--- src/rtl/uart_pkg.sv ---
// Shared UART definitions: receiver FSM encoding and baud divider helper, also used by uart_tx.
package uart_pkg;

  typedef enum logic [2:0] {IDLE, START, DATA, PARITY, STOP} uart_rx_state_t;

  function automatic int baud_divider(input int clk_hz, input int baud);
    return clk_hz / baud;
  endfunction

endpackage

--- src/rtl/uart_bit_sync.sv ---
// Two-flop synchronizer for a single asynchronous bit; reset value selects the idle level.
module uart_bit_sync #(
  parameter logic RESET_VAL = 1'b1
) (
  input  logic clk,
  input  logic reset,
  input  logic d,
  output logic q
);

  logic [1:0] sync_q, sync_d;

  always_comb begin
    sync_d = {sync_q[0], d};
  end

  always_ff @(posedge clk) begin
    if (!reset) sync_q <= {2{RESET_VAL}};
    else        sync_q <= sync_d;
  end

  assign q = sync_q[1];

endmodule

--- src/rtl/uart_rx.sv ---
// UART receiver: start/data/stop frame recovery by mid-bit sampling.
// Define UART_RX_PARITY_EN to expect an even-parity bit and expose parity_error.
module uart_rx
  import uart_pkg::*;
#(
  parameter int CLK_FREQUENCY = 50_000_000,
  parameter int BAUD_RATE     = 115_200,
  parameter int DATA_BITS     = 7
) (
  input  logic                 clk,
  input  logic                 reset,
  input  logic                 received_bit,
  output logic [DATA_BITS-1:0] data_received,
  output logic                 data_valid,
  output logic                 framing_error,
  output logic                 busy
`ifdef UART_RX_PARITY_EN
  ,
  output logic                 parity_error
`endif
);

  localparam int BAUD_DIVIDER = baud_divider(CLK_FREQUENCY, BAUD_RATE);
  localparam int HALF         = BAUD_DIVIDER / 2;
  localparam int CNT_W        = (BAUD_DIVIDER > 1) ? $clog2(BAUD_DIVIDER) : 1;
  localparam int IDX_W        = $clog2(DATA_BITS + 1);

  localparam logic [CNT_W-1:0] FULL_M1  = CNT_W'(BAUD_DIVIDER - 1);
  localparam logic [CNT_W-1:0] HALF_M1  = CNT_W'((HALF > 0) ? HALF - 1 : 0);
  localparam logic [IDX_W-1:0] LAST_IDX = IDX_W'(DATA_BITS - 1);

  logic rx_s;

  uart_bit_sync #(.RESET_VAL(1'b1)) u_sync (
    .clk   (clk),
    .reset (reset),
    .d     (received_bit),
    .q     (rx_s)
  );

  uart_rx_state_t       state_q, state_d;
  logic [CNT_W-1:0]     cnt_q, cnt_d;
  logic [IDX_W-1:0]     idx_q, idx_d;
  logic [DATA_BITS-1:0] shift_q, shift_d;
  logic [DATA_BITS-1:0] data_q, data_d;
  logic                 valid_q, valid_d;
  logic                 ferr_q, ferr_d;
  logic                 rx_prev_q, rx_prev_d;
`ifdef UART_RX_PARITY_EN
  logic                 par_bad_q, par_bad_d;
  logic                 perr_q, perr_d;
`endif

  logic cnt_full;
  assign cnt_full = (cnt_q == FULL_M1);

  always_comb begin
    state_d   = state_q;
    cnt_d     = cnt_q;
    idx_d     = idx_q;
    shift_d   = shift_q;
    data_d    = data_q;
    valid_d   = 1'b0;
    ferr_d    = 1'b0;
    rx_prev_d = rx_s;
`ifdef UART_RX_PARITY_EN
    par_bad_d = par_bad_q;
    perr_d    = 1'b0;
`endif
    case (state_q)
      // Falling edge, not level: a held-low break must return high before re-arming.
      IDLE: begin
        if (rx_prev_q && !rx_s) begin
          state_d = START;
          cnt_d   = '0;
        end
      end
      START: begin
        if (cnt_q == HALF_M1) begin
          cnt_d = '0;
          if (!rx_s) begin
            state_d = DATA;
            idx_d   = '0;
          end else begin
            state_d = IDLE;
          end
        end else begin
          cnt_d = cnt_q + CNT_W'(1);
        end
      end
      DATA: begin
        if (cnt_full) begin
          cnt_d          = '0;
          shift_d[idx_q] = rx_s;
          idx_d          = idx_q + IDX_W'(1);
          if (idx_q == LAST_IDX) begin
`ifdef UART_RX_PARITY_EN
            state_d = PARITY;
`else
            state_d = STOP;
`endif
          end
        end else begin
          cnt_d = cnt_q + CNT_W'(1);
        end
      end
`ifdef UART_RX_PARITY_EN
      PARITY: begin
        if (cnt_full) begin
          cnt_d     = '0;
          par_bad_d = (^shift_q) ^ rx_s;
          state_d   = STOP;
        end else begin
          cnt_d = cnt_q + CNT_W'(1);
        end
      end
`endif
      // Leave mid stop bit so a back-to-back start edge is not missed.
      STOP: begin
        if (cnt_full) begin
          cnt_d   = '0;
          state_d = IDLE;
          if (rx_s) begin
            data_d  = shift_q;
            valid_d = 1'b1;
`ifdef UART_RX_PARITY_EN
            perr_d  = par_bad_q;
`endif
          end else begin
            ferr_d = 1'b1;
          end
        end else begin
          cnt_d = cnt_q + CNT_W'(1);
        end
      end
      default: state_d = IDLE;
    endcase
  end

  always_ff @(posedge clk) begin
    if (!reset) begin
      state_q   <= IDLE;
      cnt_q     <= '0;
      idx_q     <= '0;
      shift_q   <= '0;
      data_q    <= '0;
      valid_q   <= 1'b0;
      ferr_q    <= 1'b0;
      rx_prev_q <= 1'b1;
`ifdef UART_RX_PARITY_EN
      par_bad_q <= 1'b0;
      perr_q    <= 1'b0;
`endif
    end else begin
      state_q   <= state_d;
      cnt_q     <= cnt_d;
      idx_q     <= idx_d;
      shift_q   <= shift_d;
      data_q    <= data_d;
      valid_q   <= valid_d;
      ferr_q    <= ferr_d;
      rx_prev_q <= rx_prev_d;
`ifdef UART_RX_PARITY_EN
      par_bad_q <= par_bad_d;
      perr_q    <= perr_d;
`endif
    end
  end

  assign data_received = data_q;
  assign data_valid    = valid_q;
  assign framing_error = ferr_q;
  assign busy          = (state_q != IDLE);
`ifdef UART_RX_PARITY_EN
  assign parity_error  = perr_q;
`endif

endmodule

--- config.mk ---
export PLATFORM = ihp-sg13g2
export DESIGN_NAME = uart_rx
export DESIGN_NICKNAME = d
export VERILOG_FILES = /design/src/rtl/uart_pkg.sv /design/src/rtl/uart_bit_sync.sv /design/src/rtl/uart_rx.sv
export SDC_FILE = /design/constraint.sdc
export NUM_CORES = 1
export LEC_CHECK = 0
export BUFFER_PORTS_ARGS = -buffer_cell sg13g2_buf_2
export CAP_MARGIN = 0
export CORE_MARGIN = 17
export CORE_UTILIZATION = 25
export DETAILED_ROUTE_END_ITERATION = 12
export PLACE_DENSITY = 0.51
export SKIP_LAST_GASP = 1
export SLEW_MARGIN = 20
export SYNTH_ARGS = -nofsm -noshare
export SYNTH_HDL_FRONTEND = slang
export SYNTH_SLANG_ARGS = --single-unit
export TNS_END_PERCENT = 5
--- constraint.sdc ---
create_clock -name clk -period 1.75 [get_ports clk]
set_input_delay 0.0875 -clock clk [delete_from_list [all_inputs] [get_ports clk]]
set_output_delay 0.0875 -clock clk [all_outputs]
set_load 0.02 [all_outputs]
==> results.json, run 1 <==
{
  "final_max_slew_viol_count": 0,
  "worstPathArrival_ns": 1.51,
  "p_int_mw": 1.264,
  "synth.top_cell.area_share": 0.5189,
  "start_util": 0.2596,
  "post_synth_num_cell_types": 30,
  "via_count": 1400,
  "die_w_microns": 147.3,
  "metal3_usage": 0.05502,
  "synth-seq-cells": 34,
  "postCtsHoldBufs": 0,
  "p_per_area_mw_per_mm2": 403.5,
  "fmax_mhz": 706.9,
  "tap_cells": 0,
  "nNetsFinal": 254,
  "dieArea_sq_mm": 0.02170,
  "post-route-period-util": 0.8084,
  "leakage_nw": 546.5,
  "cts_setup_buffers": 0,
  "slew_headroom": 0.8433,
  "p_seq_frac": 0.709,
  "overflow": 0,
  "ir_drop_v": 0.002589,
  "drt-initial-drc-count": 90,
  "synth.avg_cell_area_sq_um": 16.46,
  "grt_usage": 0.03353,
  "cts_buffers": 9,
  "synth_comb_area_leader": "simple AND/OR/NAND/NOR gates",
  "place.gp.congestion": 0.4446,
  "rsz0062_at_grt": "false",
  "dpl.hpwl_microns": 3662,
  "cts_buffer_depth": 2,
  "coreArea_sq_mm": 0.01237,
  "start_kind": "flop",
  "synthMuxAreaShare": 0.02261,
  "required_ns": 1.85,
  "h-tree-depth": 3,
  "cts_tree": "done",
  "synth.most_common_cell": "dfrbpq_1",
  "grt_max_degree": 9,
  "clkLatencyLatePin_ns": 0.22,
  "netlist_top_cells_count": "34 x dfrbpq_1, 30 x nand2_1, 23 x a21oi_1",
  "path_clk_slew_ns": 0.04,
  "wl_microns": 4853,
  "outcome": "completed",
  "r2r-start": "cnt_q[3]$_SDFFE_PN0P_",
  "place_inst": 240,
  "p_sw_frac": 0.1505,
  "busiest_layer": "Metal2",
  "grt_util_metal4": 0.001274,
  "synth_simple_gate_area_share": 0.2872,
  "clockPowerShare": 0.261,
  "min_from": "received_bit",
  "diodes": 0,
  "grt_pass1_wl_microns": 8107,
  "min_path_type": "in2reg",
  "drive_gt1_frac": 0.1059,
  "end_kind": "flop",
  "reg2reg_slack_ns": 0.34,
  "synth_compound_area_frac": 0.08986,
  "die_h_microns": 147.3,
  "synth_area_leaders": "dfrbpq_1 52%, nand2_1 6.8%, a21oi_1 6.5%, nand2b_1 4.2%, and2_1 2.8%",
  "setup_viol": 0,
  "rows": 29,
  "antenna_found_initial": 0,
  "synth_ff_type": "dfrbpq_1",
  "path_class": "reg2reg",
  "use_metal2": 0.08087,
  "yosysWarnings": 1,
  "post_cts_resized": 0,
  "timing.rr.end": "data_received[5]$_SDFFE_PN0P_",
  "place.port_buffers": 12,
  "crit_start": "cnt_q[3]$_SDFFE_PN0P_",
  "combPwrFrac": 0.031,
  "ant_nets": 0,
  "drv_fanout": 0,
  "fin_cells": 255,
  "critPathCapture": "data_received[5]$_SDFFE_PN0P_",
  "root_buffer": "buf_4",
  "wl_per_cell_microns": 19.03,
  "clock_skew_ns": 0.006133,
  "synth_top_area_cell": "dfrbpq_1",
  "vias_per_cell": 5.490,
  "fin_crit_ns": 1.415,
  "netlist_area_sq_mm": 0.003210,
  "setup_tns_ns": 0,
  "grt_pass1_vias": 1425,
  "synth-xor-area-share": 0.04070,
  "firstDrtPassIters": 4,
  "p_sw_uw": 224.0,
  "num-fill-cells": 854,
  "post-route-drc-count": 0,
  "cts_sinks": 34,
  "hold_violations": 0,
  "seq_area_frac_synth": 0.5189,
  "reg2reg_depth": 7,
  "max-cap-violations": 0,
  "cp_max_fo": 7,
  "netlist_instances": 195,
  "io_pins": 13,
  "worst_slew_pin_slew_ns": 0.3929,
  "syn_to_final_growth_pct": 14.92
}
==> layout make-up <==
| class | instances | area, sq um | share of cell area |
|---|---|---|---|
| multi-input combinational | 146 | 1413 | 0.3832 |
| sequential | 34 | 1666 | 0.4515 |
| clock inverter | 6 | 32.66 | 0.008854 |
| inverter | 6 | 32.66 | 0.008854 |
| tie | 34 | 246.8 | 0.06690 |
| timing repair buffer | 20 | 166.9 | 0.04525 |
| clock buffer | 9 | 130.6 | 0.03542 |
==> placed cells by master, fill, tap and decap left out, drive strengths merged, types with 2 or more instances in the layout <==
master,netlist,routed
and2,10,10
buf,8,29
a22oi,2,2
xor2,5,5
a21oi,23,23
nand4,7,7
nor4,3,3
dfrbpq,34,34
nor3,6,6
xnor2,4,4
nor2b,4,4
mux2,4,4
nand2b,15,15
or2,3,3
o21ai,5,5
inv,6,12
nand2,31,31
nor2,12,12
tiehi,1,34
nand3,7,7
==> metrics by stage <==
| step | worst slack [ns] | hold WS (ns) | util | instance area [sq um] | power [mW] |
|---|---|---|---|---|---|
| after floorplan | 0.5873 | 0.1843 | - | 3449 | 1.100 |
| after global placement | 0.3653 | 0.2489 | 0.2851 | 3525 | 1.113 |
| after detailed placement | 0.3624 | 0.2518 | 0.2851 | 3525 | 1.112 |
| after CTS | 0.3258 | 0.01251 | 0.2983 | 3689 | 1.504 |
| after global routing | 0.1838 | 0.006657 | 0.2983 | 3689 | 1.548 |
| final | 0.3353 | 0.02272 | 0.2983 | 3689 | 1.489 |
==> how the worst min path moves through the flow <==
| stage | to | slack [ns] | cells after the start |
|---|---|---|---|
| 6_report | u_sync.sync_q[0]$_SDFF_PN1_ | 0.02 | 2 |
| 5_1_grt | u_sync.sync_q[0]$_SDFF_PN1_ | 0.007 | 2 |
| 3_5_place_dp | u_sync.sync_q[0]$_SDFF_PN1_ | 0.25 | 2 |
| 4_1_cts | u_sync.sync_q[0]$_SDFF_PN1_ | 0.01 | 2 |
| 3_3_place_gp | u_sync.sync_q[0]$_SDFF_PN1_ | 0.25 | 2 |
| 2_1_floorplan | u_sync.sync_q[0]$_SDFF_PN1_ | 0.18 | 1 |
==> per-layer routing <==
metal	share of wire	vias to the layer above	routed length, microns
Metal5	0.0019	-	9
Metal4	0.021	2	104
Metal3	0.44	24	2155
Metal2	0.53	607	2583
Metal1	-	767	-
==> power by group through the flow <==
stage                     Clock, mW  Combinational [mW]  Sequential, mW
after floorplan                   0              0.0351            1.07
after global placement            0              0.0461            1.07
after detailed placement          0              0.0453            1.07
after CTS                     0.404              0.0455            1.05
after global routing          0.442              0.0528            1.05
final                         0.388              0.0458            1.05
==> flip-flops by register name (all words and copies together), names as in the netlist <==
name / count
cnt_q: 9
data_received: 7
data_valid: 1
framing_error: 1
idx_q: 3
rx_prev_q: 1
shift_q: 7
state_q: 3
u_sync.sync_q: 2
==> kinds of logic (layout without fill, tap and decap cells) <==
family	Yosys count	in the layout
AOI/OAI and AO/OA	31	31
and+or+nand+nor	102	102
buffers and inverters	14	41
xor gates and xnor gates	9	9
muxes	4	4
other	1	34
DFF	34	34
==> worst max-delay path, cell delays in order, from the launching register on <==
cell      delay (ns)
dfrbpq_1        0.22
nand2b_1        0.11
nor4_2          0.30
nand2_2         0.16
nor3_2          0.17
buf_1           0.17
nand2b_1        0.10
a21oi_1         0.06
No activity file was read; power rests on OpenSTA's default activity.
==> inputs of run 2 (changes only) <==
ABC_AREA = 1   (was default)
PLACE_DENSITY = 0.52   (was 0.51)
clock period = 1.15 ns   (was 1.75 ns; I/O delays follow)
==> results.json, run 2 <==
{
  "wl_per_cell_microns": 16.76,
  "h-tree-depth": 3,
  "firstDrtPassIters": 4,
  "synth_ff_type": "dfrbpq_1",
  "fin_crit_ns": 1.083,
  "grt_max_degree": 9,
  "synth-seq-cells": 34,
  "rsz0062_at_grt": "true",
  "place.port_buffers": 12,
  "r2r-start": "state_q[1]$_SDFFE_PN0P_",
  "netlist_area_sq_mm": 0.003260,
  "dpl.hpwl_microns": 3902,
  "num-fill-cells": 866,
  "diodes": 0,
  "wl_metal2_microns": 3010,
  "ant_nets": 0,
  "pre_cts_slack_ns": 0.01476,
  "final_max_slew_viol_count": 0,
  "synth_area_leaders": "dfrbpq_1 51%, nand2_1 11%, a21oi_1 6.7%, nand3_1 5.8%, nor2_1 5.3%",
  "drt-initial-drc-count": 68,
  "synth.most_common_cell": "nand2_1",
  "seq_area_frac_synth": 0.5109,
  "nNetsFinal": 318,
  "dieArea_sq_mm": 0.02196,
  "cp_cell_sequence": "inv_4 > nor3_2 > o21ai_1 > nor3_1 > xnor2_1 > nor2_1",
  "synth.avg_cell_area_sq_um": 14.36,
  "netlist_instances": 227,
  "cts_buffers": 9,
  "grt_pass1_wl_microns": 8560,
  "crit_start": "state_q[1]$_SDFFE_PN0P_",
  "start_util": 0.2615,
  "io_pins": 13,
  "synth_top_area_cell": "dfrbpq_1",
  "post_synth_num_cell_types": 24,
  "p_per_area_mw_per_mm2": 660.7,
  "coreArea_sq_mm": 0.01247,
  "synth.top_cell.area_share": 0.5109,
  "cpPeakStageDelay_ns": 0.21,
  "rows": 29,
  "required_ns": 1.27,
  "metal4_length_microns": 68,
  "vias_per_cell": 4.975,
  "via_count": 1587,
  "leakage_nw": 528.2,
  "largest_reg_flops": 9,
  "end_kind": "flop",
  "hold_ws_ns": 0.2795,
  "min_path_type": "reg2reg",
  "fmax_mhz": 923.1,
  "drive_gt1_frac": 0.1818,
  "fin_cells": 319,
  "tap_cells": 0,
  "syn_to_final_growth_pct": 26.10,
  "worst_slew_pin_slew_ns": 0.2182,
  "cts_buffer_depth": 2,
  "overflow": 0,
  "netlist_top_cells_count": "49 x nand2_1, 34 x dfrbpq_1, 25 x inv_1",
  "outcome": "completed",
  "grt_usage": 0.03545,
  "cp_max_fo": 4,
  "drv_fanout": 0,
  "path_clk_slew_ns": 0.04,
  "ir_drop_v": 0.009269,
  "finalPower_mw": 2.716,
  "worstPathArrival_ns": 1.20,
  "die_w_microns": 148.2,
  "start_kind": "flop",
  "cts_tree": "done",
  "wl_microns": 5347,
  "min_from": "u_sync.sync_q[0]$_SDFF_PN1_",
  "path_class": "reg2reg",
  "yosysWarnings": 1,
  "dr_wl_metal3_microns": 2268,
  "reg2reg_slack_ns": 0.07,
  "setup_viol": 0,
  "post-route-period-util": 0.9420,
  "max-cap-violations": 0,
  "hold_violations": 0,
  "root_buffer": "buf_4",
  "top_register": "cnt_q",
  "final_common_cell": "nand2_1",
  "cts_sinks": 34,
  "crit_slowest_cell": "nor3_1",
  "place.gp.congestion": 0.4355,
  "grt_pass1_vias": 1538,
  "die_h_microns": 148.2,
  "place_inst": 280,
  "mostFrequentLayoutCells": "46 x nand2_1, 34 x tiehi, 31 x inv_1",
  "post-route-drc-count": 0,
  "fin_ws_ns": 0.06671,
  "clock_skew_ns": 0.007276,
  "clkLatencyLatePin_ns": 0.23,
  "antenna_found_initial": 0,
  "slew_headroom": 0.9130
}
[run 2: cells by family (layout without fill, tap and decap cells)]
family	count (synthesis)	count (layout)	share of synthesized area
flip-flops	34	34	0.5109
other	1	34	0.002226
AO/OA/AOI/OAI	34	34	0.09460
AND/OR/NAND/NOR	121	121	0.3105
XOR/XNOR	2	2	0.008904
buffers and inverters	35	94	0.07290
[run 2: final timing paths]
kind | endpoint | depth (start not counted)
worst min register to register | u_sync.sync_q[1]$_SDFF_PN1_ | 1
worst max-delay path | cnt_q[5]$_SDFFE_PN0P_ | 6
worst max register to register | cnt_q[5]$_SDFFE_PN0P_ | 6
worst min-delay path | u_sync.sync_q[1]$_SDFF_PN1_ | 1
[run 2: layout make-up]
class / instances / area [sq um] / share of cell area
Clock buffer: 9 / 130.6 / 0.03177
Clock inverter: 6 / 32.66 / 0.007944
Inverter: 29 / 172.4 / 0.04192
Multi-Input combinational cell: 157 / 1386 / 0.3372
Sequential cell: 34 / 1678 / 0.4082
Tie cell: 34 / 246.8 / 0.06002
Timing Repair Buffer: 50 / 464.5 / 0.1130
[run 2: layer usage]
layer   up-vias  GRT usage  part of all wire
Metal5        -          0                 0
Metal1      901          -                 -
Metal2      671    0.08707              0.56
Metal4        0          0             0.013
Metal3       15    0.05791              0.42
[run 2: power by group]
group | internal (mW) | switching, mW
registers | 1.65 | 0.0239
clock network | 0.302 | 0.289
logic | 0.169 | 0.287
total | 2.12 | 0.599
[run 2: through the flow]
step	setup TNS [ns]	utilization	area, sq um
finish	0	0.3297	4111
global route	-0.4831	0.3297	4111
CTS	0	0.3106	3874
detailed placement	0	0.2936	3661
global placement	0	0.2936	3661
floorplan	0	-	3500
[run 2: critical path: cells and delay by family (launching register included)]
kind            cells  cell delay (ns)
flops               1             0.19
simple gates        3             0.43
xor+xnor            1             0.14
buf+inv             1             0.03
compound gates      1             0.18
[run 2: repair_timing]
item,4_1_cts,5_1_grt
setup endpoints to repair,0,28
setup buffers,0,21
resized for setup,0,20
endpoints found under the hold margin,2,0
hold buffers,3,0
==> inputs of run 3 (changes only) <==
CTS_CLUSTER_DIAMETER = 80   (was default)
PLACE_DENSITY = default   (was 0.52)
==> results.json, run 3 (synthesis gave the netlist of run 2 again) <==
{
  "outcome": "completed",
  "vias_per_cell": 5.072,
  "path_clk_slew_ns": 0.04,
  "die_h_microns": 148.2,
  "crit_slowest_cell": "dfrbpq_2",
  "cts_buffers": 9,
  "start_kind": "flop",
  "h-tree-depth": 3,
  "post-route-drc-count": 0,
  "final_max_slew_viol_count": 0,
  "rsz0062_at_grt": "true",
  "grt_max_degree": 9,
  "whs_path_depth": 2,
  "ir_drop_v": 0.005923,
  "worst_slew_pin_slew_ns": 0.2158,
  "cp_cell_sequence": "inv_4 > nor3_2 > nand3_1 > buf_8 > nor2b_2 > nand2_2 > buf_8 > o21ai_1 > a21oi_2",
  "cts_buffer_depth": 2,
  "clkLatencyLatePin_ns": 0.23,
  "overflow": 0,
  "wl_microns": 5216,
  "worstPathArrival_ns": 1.24,
  "wl_metal2_microns": 2933,
  "hold_ws_ns": 0.06103,
  "place_inst": 280,
  "grt_pass1_vias": 1520,
  "place.port_buffers": 12,
  "nNetsFinal": 303,
  "start_util": 0.2615,
  "fin_cells": 304,
  "cts_sinks": 34,
  "hold_violations": 0,
  "place.gp.congestion": 0.4407,
  "min_path_type": "in2reg",
  "reg2reg_depth": 9,
  "p_per_area_mw_per_mm2": 668.9,
  "fmax_mhz": 882.5,
  "num-fill-cells": 854,
  "rows": 29,
  "wl_per_cell_microns": 17.16,
  "dr_wl_metal3_microns": 2249,
  "path_class": "reg2reg",
  "dpl.hpwl_microns": 3890,
  "drive_gt1_frac": 0.1875,
  "min_from": "reset",
  "grt_usage": 0.03541,
  "grt_pass1_wl_microns": 8575,
  "drv_fanout": 0,
  "dpl_cell_area_sq_mm": 0.003669,
  "coreArea_sq_mm": 0.01247,
  "io_pins": 13,
  "dieArea_sq_mm": 0.02196,
  "ant_nets": 0,
  "via_count": 1542,
  "finalPower_mw": 2.671,
  "utilization": 0.3202,
  "mostFrequentLayoutCells": "47 x nand2_1, 34 x tiehi, 31 x inv_1",
  "antenna_found_initial": 0,
  "root_buffer": "buf_4",
  "cp_max_fo": 7,
  "slew_headroom": 0.9139,
  "diodes": 0,
  "die_w_microns": 148.2,
  "end_kind": "flop",
  "post-route-period-util": 0.9853,
  "cpPeakStageDelay_ns": 0.21,
  "regArea_sq_mm": 0.001675,
  "clock_skew_ns": 0.003272,
  "crit_top_cell": "buf_8",
  "final_common_cell": "nand2_1",
  "metal4_length_microns": 26,
  "r2r-start": "cnt_q[0]$_SDFFE_PN0P_",
  "syn_to_final_growth_pct": 22.48,
  "tap_cells": 0,
  "setup_viol": 0,
  "cts_tree": "done",
  "reg2reg_slack_ns": 0.02,
  "largest_reg_flops": 9,
  "required_ns": 1.26,
  "hold_end": "u_sync.sync_q[0]$_SDFF_PN1_",
  "leakage_nw": 538.0,
  "drt-initial-drc-count": 79,
  "timing.rr.end": "data_received[2]$_SDFFE_PN0P_",
  "max-cap-violations": 0,
  "fin_area_sq_mm": 0.003993,
  "firstDrtPassIters": 4,
  "fin_crit_ns": 1.133,
  "multi_input_area_sq_mm": 0.001395,
  "top_register": "cnt_q"
}
-- run 3: how the worst max path moves through the flow --
stage	from	end	slack, ns	cells past startpoint
2_1_floorplan	cnt_q[0]$_SDFFE_PN0P_	data_received[0]$_SDFFE_PN0P_	0.15	9
6_report	cnt_q[0]$_SDFFE_PN0P_	data_received[2]$_SDFFE_PN0P_	0.02	9
3_3_place_gp	state_q[2]$_SDFFE_PN0P_	cnt_q[4]$_SDFFE_PN0P_	0.03	9
3_5_place_dp	state_q[2]$_SDFFE_PN0P_	cnt_q[4]$_SDFFE_PN0P_	0.02	9
4_1_cts	cnt_q[0]$_SDFFE_PN0P_	shift_q[0]$_SDFFE_PN0P_	0.001	7
5_1_grt	cnt_q[0]$_SDFFE_PN0P_	data_received[0]$_SDFFE_PN0P_	-0.06	9
-- run 3: cell type report --
class                           instances  area share
Clock buffer                            9     0.03271
Clock inverter                          6    0.008178
Inverter                               29     0.04316
Multi-Input combinational cell        157      0.3494
Sequential cell                        34      0.4194
Tie cell                               34     0.06179
Timing Repair Buffer                   35     0.08542
-- run 3: worst max-delay path: cells and delay by family (launching register included) --
family / cells / cell delay [ns]
simple gates: 4 / 0.39
compound gates: 2 / 0.16
buf+inv: 3 / 0.26
flops: 1 / 0.21
-- run 3: what timing repair did --
action,in CTS,in global routing
hold buffers,1,0
setup endpoints to repair,1,26
setup buffers,0,8
hold endpoints to repair,1,0
gates resized for setup,1,19
pin swaps,0,5
-- run 3: layer usage --
layer / vias up / global-route usage / share of wire
Metal5: - / 0 / 0.0012
Metal4: 2 / 0 / 0.0050
Metal3: 16 / 0.05694 / 0.43
Metal2: 654 / 0.08811 / 0.56
Metal1: 870 / - / -
-- run 3: per-stage QoR --
step,setup slack [ns],setup TNS [ns]
floorplan,0.1519,0
global placement,0.03386,0
detailed placement,0.01682,0
CTS,0.0009627,0
global route,-0.05745,-0.5965
finish,0.01690,0
-- run 3: power by group --
group | internal, mW | total (mW) | switching, mW
Clock | 0.302 | 0.591 | 0.289
Combinational | 0.139 | 0.412 | 0.273
Sequential | 1.64 | 1.67 | 0.0245
Total | 2.08 | 2.67 | 0.586
